$ cat src/rtl/bcd_pkg.sv
// Shared types and constants for the serial binary-to-BCD converter
// (state enum, digit width, add-3 correction threshold and offset).
package bcd_pkg;

    typedef enum logic [1:0] {
        IDLE  = 2'd0,
        SHIFT = 2'd1,
        DONE  = 2'd2
    } state_t;

    localparam int DIGIT_W    = 4;
    localparam int NUM_DIGITS = 3;

    localparam logic [DIGIT_W-1:0] ADJ_THRESHOLD = 4'd5;
    localparam logic [DIGIT_W-1:0] ADJ_OFFSET    = 4'd3;

endpackage

$ cat src/rtl/bcd_add3_adj.sv
// Combinational double-dabble correction for one BCD digit: digits of five
// or more get three added so the following left shift carries correctly.
module bcd_add3_adj
    import bcd_pkg::*;
(
    input  logic [DIGIT_W-1:0] i_digit,
    output logic [DIGIT_W-1:0] o_digit
);

    always_comb begin
        o_digit = i_digit;
        if (i_digit >= ADJ_THRESHOLD) begin
            o_digit = i_digit + ADJ_OFFSET;
        end
    end

endmodule

$ cat src/rtl/bcd_serial_conv.sv
// Serial (one bit per cycle) binary-to-BCD converter with IDLE/SHIFT/DONE FSM.
// Define BCD_SERIAL_CONV_LZB_EN to compile in leading-zero blanking flags.
module bcd_serial_conv
    import bcd_pkg::*;
#(
    parameter int WIDTH = 8
)
(
    input  logic             clk,
    input  logic             rst_n,
    input  logic [WIDTH-1:0] bin_in,
    input  logic             in_valid,
    output logic             in_ready,
    output logic [3:0]       ones,
    output logic [3:0]       tens,
    output logic [3:0]       hundreds,
    output logic [2:0]       blank,
    output logic             done
);

    localparam int SCRATCH_W = NUM_DIGITS * DIGIT_W;
    localparam int COUNT_W   = 4;
    localparam logic [COUNT_W-1:0] LAST_COUNT = COUNT_W'(WIDTH - 1);

    state_t                 r_state;
    state_t                 w_nextState;
    logic [WIDTH-1:0]       r_bin;
    logic [SCRATCH_W-1:0]   r_scratch;
    logic [SCRATCH_W-1:0]   w_adjusted;
    logic [SCRATCH_W-1:0]   w_shifted;
    logic [COUNT_W-1:0]     r_count;
    logic [DIGIT_W-1:0]     r_ones;
    logic [DIGIT_W-1:0]     r_tens;
    logic [DIGIT_W-1:0]     r_hundreds;
    logic                   w_lastShift;
    logic                   w_loadDigits;

    for (genvar g = 0; g < NUM_DIGITS; g++) begin : g_adj
        bcd_add3_adj u_adj (
            .i_digit (r_scratch[g*DIGIT_W +: DIGIT_W]),
            .o_digit (w_adjusted[g*DIGIT_W +: DIGIT_W])
        );
    end

    // Corrected scratch shifts left; the captured value's MSB enters ones bit 0.
    assign w_shifted    = (w_adjusted << 1) | SCRATCH_W'(r_bin[WIDTH-1]);
    assign w_lastShift  = (r_count == LAST_COUNT);
    assign w_loadDigits = (r_state == SHIFT) && w_lastShift;

    always_ff @(posedge clk) begin
        if (!rst_n) begin
            r_state <= IDLE;
        end else begin
            r_state <= w_nextState;
        end
    end

    always_comb begin
        w_nextState = r_state;
        case (r_state)
            IDLE:    if (in_valid) w_nextState = SHIFT;
            SHIFT:   if (w_lastShift) w_nextState = DONE;
            DONE:    w_nextState = IDLE;
            default: w_nextState = IDLE;
        endcase
    end

    always_comb begin
        in_ready = (r_state == IDLE);
        done     = (r_state == DONE);
    end

    always_ff @(posedge clk) begin
        if (!rst_n) begin
            r_bin      <= '0;
            r_scratch  <= '0;
            r_count    <= '0;
            r_ones     <= '0;
            r_tens     <= '0;
            r_hundreds <= '0;
        end else begin
            case (r_state)
                IDLE: begin
                    if (in_valid) begin
                        r_bin     <= bin_in;
                        r_scratch <= '0;
                        r_count   <= '0;
                    end
                end
                SHIFT: begin
                    r_scratch <= w_shifted;
                    r_bin     <= r_bin << 1;
                    r_count   <= r_count + 1'b1;
                    if (w_lastShift) begin
                        r_ones     <= w_shifted[0*DIGIT_W +: DIGIT_W];
                        r_tens     <= w_shifted[1*DIGIT_W +: DIGIT_W];
                        r_hundreds <= w_shifted[2*DIGIT_W +: DIGIT_W];
                    end
                end
                default: ;
            endcase
        end
    end

    assign ones     = r_ones;
    assign tens     = r_tens;
    assign hundreds = r_hundreds;

`ifdef BCD_SERIAL_CONV_LZB_EN
    logic [2:0] r_blank;

    always_ff @(posedge clk) begin
        if (!rst_n) begin
            r_blank <= 3'b000;
        end else if (w_loadDigits) begin
            r_blank[2] <= (w_shifted[2*DIGIT_W +: DIGIT_W] == '0);
            r_blank[1] <= (w_shifted[2*DIGIT_W +: DIGIT_W] == '0) &&
                          (w_shifted[1*DIGIT_W +: DIGIT_W] == '0);
            r_blank[0] <= 1'b0;
        end
    end

    assign blank = r_blank;
`else
    logic w_unusedLoad;
    assign w_unusedLoad = w_loadDigits;
    assign blank = {2'b00, w_unusedLoad & 1'b0};
`endif

endmodule

$ cat config.mk
export PLATFORM = asap7
export DESIGN_NAME = bcd_serial_conv
export DESIGN_NICKNAME = d
export VERILOG_FILES = /design/src/rtl/bcd_pkg.sv /design/src/rtl/bcd_add3_adj.sv /design/src/rtl/bcd_serial_conv.sv
export SDC_FILE = /design/constraint.sdc
export NUM_CORES = 1
export LEC_CHECK = 0
export ABC_AREA = 1
export BUFFER_PORTS_ARGS = -buffer_cell BUFx2_ASAP7_75t_R
export CAP_MARGIN = 20
export CORE_ASPECT_RATIO = 0.8
export CORE_MARGIN = 1
export CORE_UTILIZATION = 26
export CORNER = BC
export DETAILED_ROUTE_END_ITERATION = 12
export PLACE_DENSITY = 0.52
export SLEW_MARGIN = 5
export SYNTH_ARGS = -nofsm -noshare
export SYNTH_HDL_FRONTEND = slang
export SYNTH_SLANG_ARGS = --single-unit
$ cat constraint.sdc
# times in ps, capacitances in fF
create_clock -name clk -period 166 [get_ports clk]
set_clock_uncertainty 5 [all_clocks]
set_input_delay 24.9 -clock clk [delete_from_list [all_inputs] [get_ports clk]]
set_output_delay 24.9 -clock clk [all_outputs]
set_load 5 [all_outputs]
* Word level (Yosys, flattened, before mapping) *
Cells that the tools add are included.

storage, ports and cells
  register bits after elaboration = 38
  bits in latches = 0
  memory bits (writable) = 0
  memory bits (read-only) = 0
  input port bits = 11
  logic and storage cells = 37
  memories = 0

cells by class
  add/subtract/negate cells = 4
  $mul = 0
  div/mod/pow operators = 0
  $lt $le $gt $ge = 3
  eq/ne operators = 5
  shift operators = 0
  mux-type cells = 12
  bitwise operators = 1
  reductions and logical operators = 5

operator list
  cell                                                                                  number
  12-bit case mux with 2 select lines                                                   1
  8-bit case mux with 2 select lines                                                    1
  4-bit by 3-bit greater-or-equal comparator with 1-bit output (second input constant)  3
  12-bit two-way mux                                                                    1
  4-bit two-way mux                                                                     3
  12-bit by 1-bit bitwise OR with 12-bit output                                         1
  4-bit by 2-bit adder with 4-bit output (second input constant)                        2
  8-bit two-way mux                                                                     1
  4-bit case mux with 2 select lines                                                    1
  2-bit AND reduction                                                                   3
  4-bit by 1-bit adder with 4-bit output (second input constant)                        1
  4-bit by 3-bit == test with 1-bit output (second input constant)                      1
  2-bit two-way mux                                                                     2
  2-bit inequality test (second input constant)                                         2
  2-bit case mux with 2 select lines                                                    1
  3-bit by 2-bit adder with 3-bit output (second input constant)                        1
  3-bit two-way mux                                                                     1
  2-bit by 1-bit == test with 1-bit output (second input constant)                      1
  2-bit == test (second input constant)                                                 1
  2-bit zero test                                                                       1
  2-bit nonzero test                                                                    1

* Depth between registers and ports, before layout *
  word-level depth = 4
  depth in mapped cells = 7
  mapped depth without buffers = 6

* Modules after synthesis *
A second synthesis with hierarchy kept.

unflattened totals
  cell total of the unflattened synthesis = 265
  area total of the unflattened synthesis = 33.869 um2

modules (own cells, without submodules)
  module           instances  cells an instance  area an instance (um2)  sequential area each (um2)
  bcd_serial_conv  1          217                28.577                  11.081
  bcd_add3_adj     3          16                 1.764                   0.000

* Worst setup path before layout *
Ideal clock, no wire load.

  kind = register to register
  start point = register r_count[0]
  end point = register r_ones[0], in the netlist ones[0]
  library setup time = 14.3 ps
  arrival time = 144.0 ps
  required time = 146.7 ps
  path slack = 2.6 ps
  stages on the path, launching flop included = 6
  cell sequence = DFFHQNx1 > NOR2x1 > NAND3x2 > BUFx6f > NAND2x1 > AOI21x1

on the way
  longest elaborated chain between the ends = 2

RTL lines
  element                                   RTL line               RTL
  from (decl)                               bcd_serial_conv.sv:31  logic [COUNT_W-1:0] r_count;
  from (signal assigned)                    bcd_serial_conv.sv:93  r_count <= r_count + 1'b1;
  4-bit by 3-bit == test with 1-bit output  bcd_serial_conv.sv:47  assign w_lastShift = (r_count == LAST_COUNT);
  2-bit AND reduction (no line)             --
  to (signal assigned)                      bcd_serial_conv.sv:95  r_ones <= w_shifted[0*DIGIT_W +: DIGIT_W];
  to (decl)                                 bcd_serial_conv.sv:32  logic [DIGIT_W-1:0] r_ones;

Every way passes these cells.
A chain may end at the register's enable or synchronous reset.

* Worst setup path after layout *
  start point = register r_state[1]
  end point = output port in_ready

on the way
  longest elaborated chain between the ends = 1

RTL lines
  element                 RTL line               RTL
  from (decl)             bcd_serial_conv.sv:25  state_t r_state;
  from (signal assigned)  bcd_serial_conv.sv:54  r_state <= w_nextState;
  2-bit zero test         bcd_serial_conv.sv:69  in_ready = (r_state == IDLE);
  to (decl)               bcd_serial_conv.sv:13  output logic in_ready,

Every way passes these cells.

==> results by stage <==
Status:
- The flow ran to the end, and the final reports show no timing, DRC or antenna violations.

Drt:
- The sum of routed wire length over all layers is 543 µm.
- The count of vias placed by the detailed router is 1994.
- The vias per cell is 5.585.
- The count of TritonRoute iterations in the first routing pass is 2.
- The residual DRC count is 0.
- The DRC violation total after the first TritonRoute iteration is 19.
- The average wire per standard cell is 1.521 µm.
- The final antenna-violating net count is 0.

STA:
- The worst path meets setup with 4.560 ps of slack.
- At the pin with the least slew margin, the transition time is 69.47 ps.
- The number of slew-limit violations in the final report was 0.
- Setup violations remaining at the end of the flow were counted as 0.
- Adding up every negative setup slack in the final design gives 0 ps.
- The final count of hold timing violations is 0.
- Timing would allow up to 6194 MHz.
- Setup repair after global routing could not meet its margin everywhere.
- The smallest clock period supported by the final layout is computed as 161.4 ps.
- The share of the cycle needed by the critical path after routing is 97.25%.
- The worst pin sits at a relative slew slack of 78.29%.
- Hold is met by 1.975 ps.

Global route:
- The via count of the first global-routing pass is 2007.
- In the global route stage, M3 resource usage came out at 7.512%.
- The first-pass GRT wire length is 900 µm.
- The M4 layer usage reported by global route is 1.655%.
- The layer with the highest usage after global routing is M2.
- Global routing used 10.31% of the available M2 tracks.
- The overall track demand over capacity in global routing is 4.308%.
- The overflow left after global routing is 0.
- Entering global routing, the biggest net connects 24 pins.

Clock network:
- No sink is reached through more buffers than the 2 on the longest clock path.
- The clock sink total is 38.
- The buffer cell driving the clock tree root is BUFx4.
- The clock latency reported for the late side of the worst-skew pair is 42 ps.
- TritonCTS created 5 clock buffers.
- The number of levels in the clock H-tree is 2.
- TritonCTS built the clock tree.
- Clock-pin slew was measured on the worst setup and hold paths at 17 ps.

Place:
- The placement-stage worst setup slack is 6.000 ps.
- Routability-driven placement finished with a final weighted congestion of 0.5034.
- The HPWL after detailed placement is 402.4 µm.
- The quantity of I/O buffers inserted on ports is 24.

Synthesis:
- The cell area after synthesis is 30.74 µm².
- Among all flip-flop cells after synthesis, the most frequent one is DFFHQNx1.
- The average cell area after synthesis is 0.1249 µm².
- The number of distinct standard cells referenced by the synthesized netlist is 22.
- Of all cell types, the one taking the most synthesized area is DFFHQNx1.
- The warning count from the yosys run is 1.
- Of the post-synthesis cell area, the dominant cell type holds 36.05%.
- The async set or reset register ratio after synthesis is 0%.
- Sorting the synthesized cells by area gives the leading types as DFFHQNx1 36%, AOI21x1 16%, NAND2x1 11%.
- The synthesized flop and latch total is 38.
- The number of standard cells after synthesis is 246.
- Of the synthesized area, sequential elements account for 36.05%.

Min path:
- The endpoint with the worst hold slack is r_bin[0]$_SDFFE_PN0P_.
- The worst hold path passes through 3 cells.
- The path class of the tightest hold or removal check is in -> reg.
- The startpoint identified for the worst hold timing path is bin_in[0].

Floorplan:
- During I/O placement, the number of pins put on the boundary was 28.
- Row generation in the floorplan step produced 35 rows.
- The die covers 166.0 µm².
- The core outline area is 114.3 µm².
- The height of the die is 11.72 µm.
- The floorplan step set the die width to 14.16 µm.
- The effective utilization at floorplan is 26.89%.

Pwr:
- The peak ir drop on the vdd network is 6.656 mV.
- In this run the power density over the cells is 21320 mW/mm².
- For this design the static power due to leakage is 23.21 nW.

Critical path:
- The kind of end point of the critical path is a primary output.
- Of all nets on the critical path, the largest fanout is 3.
- Together, buffers and inverters on the worst path number 2.
- Traced cell by cell, the critical path runs through BUFx3, AND2x2, BUFx4f.
- On the critical path, the stage with the largest delay is an instance of DFFHQNx1.
- STA classifies the critical path startpoint as a register.
- In this run the critical register-to-register path is launched from r_state[0]$_SDFFE_PN0P_.
- STA puts the critical path data arrival time at 132 ps.
- The highest cell delay on the worst timing path is 39 ps.
- The first element of the critical path is r_state[1]$_SDFFE_PN0P_.
- The dominant delay contributor by cell family on the critical path is flip-flops.
- Data on the critical path is required at its endpoint by 136 ps.
- Setup slack on the worst reg-to-reg path comes out at 6 ps.
- The number of cells on the worst reg-to-reg path is 7.
- The endpoint of the worst register-to-register path is r_count[1]$_SDFFE_PN0P_.
- The worst setup path is of the reg -> out kind.

Finish:
- In the final layout, the share of cells above drive strength 1 is 30.31%.
- The area added between synthesis and finish is 20.07%.
- The number of nets at the end of the flow is 297.
- The number of antenna diodes in the final layout is 0.

Job:
- Across the run, the number of max-cap violations was 0.
==> cells in the final DEF, fill, tap and decap left out <==
master and instances:
BUFx6f 4, BUFx4f 2, TIELOx1 3, DFFHQNx1 38, BUFx2 24, INVx1 31
INVx4 1, OAI21x1 14, AND2x2 5, BUFx3 19, AOI21x1 42, AND3x1 3
INVx2 1, AO21x1 14, NAND2x1 37, OA21x2 11, NOR3x1 6, NOR2x2 2
OA211x2 1, BUFx4 5, XOR2x2 5, NAND3x2 1, NAND2x2 1, NOR2x1 12
BUFx24 1, BUFx12 1, OR2x2 3
==> tightest hold or removal path, cell delays in order <==
cell    delay (ps)
BUFx2           10
AND3x1          10
OA21x2          16
==> kinds of logic after synthesis <==
| family | after synthesis | synth area share (%) |
|---|---|---|
| xor gates and xnor gates | 5 | 2.609 |
| DFF | 38 | 36.05 |
| buffers and inverters | 51 | 9.630 |
| and+or+nand+nor | 69 | 22.30 |
| AOI/OAI and AO/OA | 82 | 29.27 |
| other | 1 | 0.1423 |
==> through the flow <==
stage | total power [mW] | instance area (µm²) | cells | util (%)
after floorplan | 0.4484 | 30.82 | 248 | -
after global placement | 0.4670 | 35.14 | 344 | 30.74
after detailed placement | 0.4671 | 35.14 | 344 | 30.74
after CTS | 0.7937 | 36.73 | 355 | 32.13
after global routing | 0.8076 | 36.90 | 357 | 32.28
final | 0.7868 | 36.90 | 357 | 32.28
==> per-layer routing <==
layer / wire, µm / share of wire [%]
M2: 254 / 47
M3: 228 / 42
M4: 38 / 7.0
M5: 22 / 4.1
M6: 0 / 0
M7: 0 / 0
==> registers in the layout, summed over array words and instances, names as in the netlist <==
name and flops:
r_scratch 12, r_bin 8, hundreds 4, ones 4
r_count 4, tens 4, r_state 2
==> synth_stat cells, types with 5 or more instances <==
cell      instances
XOR2x2            5
DFFHQNx1         38
AOI21x1          42
NAND2x1          37
AO21x1           14
AND2x2            5
OA21x2           11
OAI21x1          14
NOR3x1            6
INVx1            31
BUFx2            16
NOR2x1           11
==> worst max-delay path by stage <==
stage / endpoint / cells after the start
finish: in_ready / 3
global route: done / 3
CTS: in_ready / 3
detailed placement: hundreds[0]$_SDFFE_PN0P_ / 5
global placement: hundreds[0]$_SDFFE_PN0P_ / 5
floorplan: ones[0]$_SDFFE_PN0P_ / 5
==> layout make-up <==
type                            instances  area (µm²)
Fill cell                             549       77.41
Multi-Input combinational cell        157       16.74
Sequential cell                        38       11.08
Timing Repair Buffer                   48       4.112
Tap cell                               70       2.041
Inverter                               33       1.502
Clock buffer                            8       1.298
Tie cell                                3      0.1312
==> what timing repair did <==
| item | CTS | global route |
|---|---|---|
| hold endpoints to repair | 4 | 0 |
| gates cloned | 0 | 1 |
| resized for setup | 2 | 0 |
| hold buffers | 1 | 0 |
| setup buffers | 2 | 1 |
| pin swaps | 0 | 1 |
| setup endpoints to repair | 2 | 6 |
==> report_power, final <==
group	switching [mW]	internal, mW	total (mW)
clock network	0.123	0.207	0.330
registers	0.00545	0.355	0.360
logic	0.0558	0.0405	0.0963
Note: power is estimated with default switching activity, not from simulation.
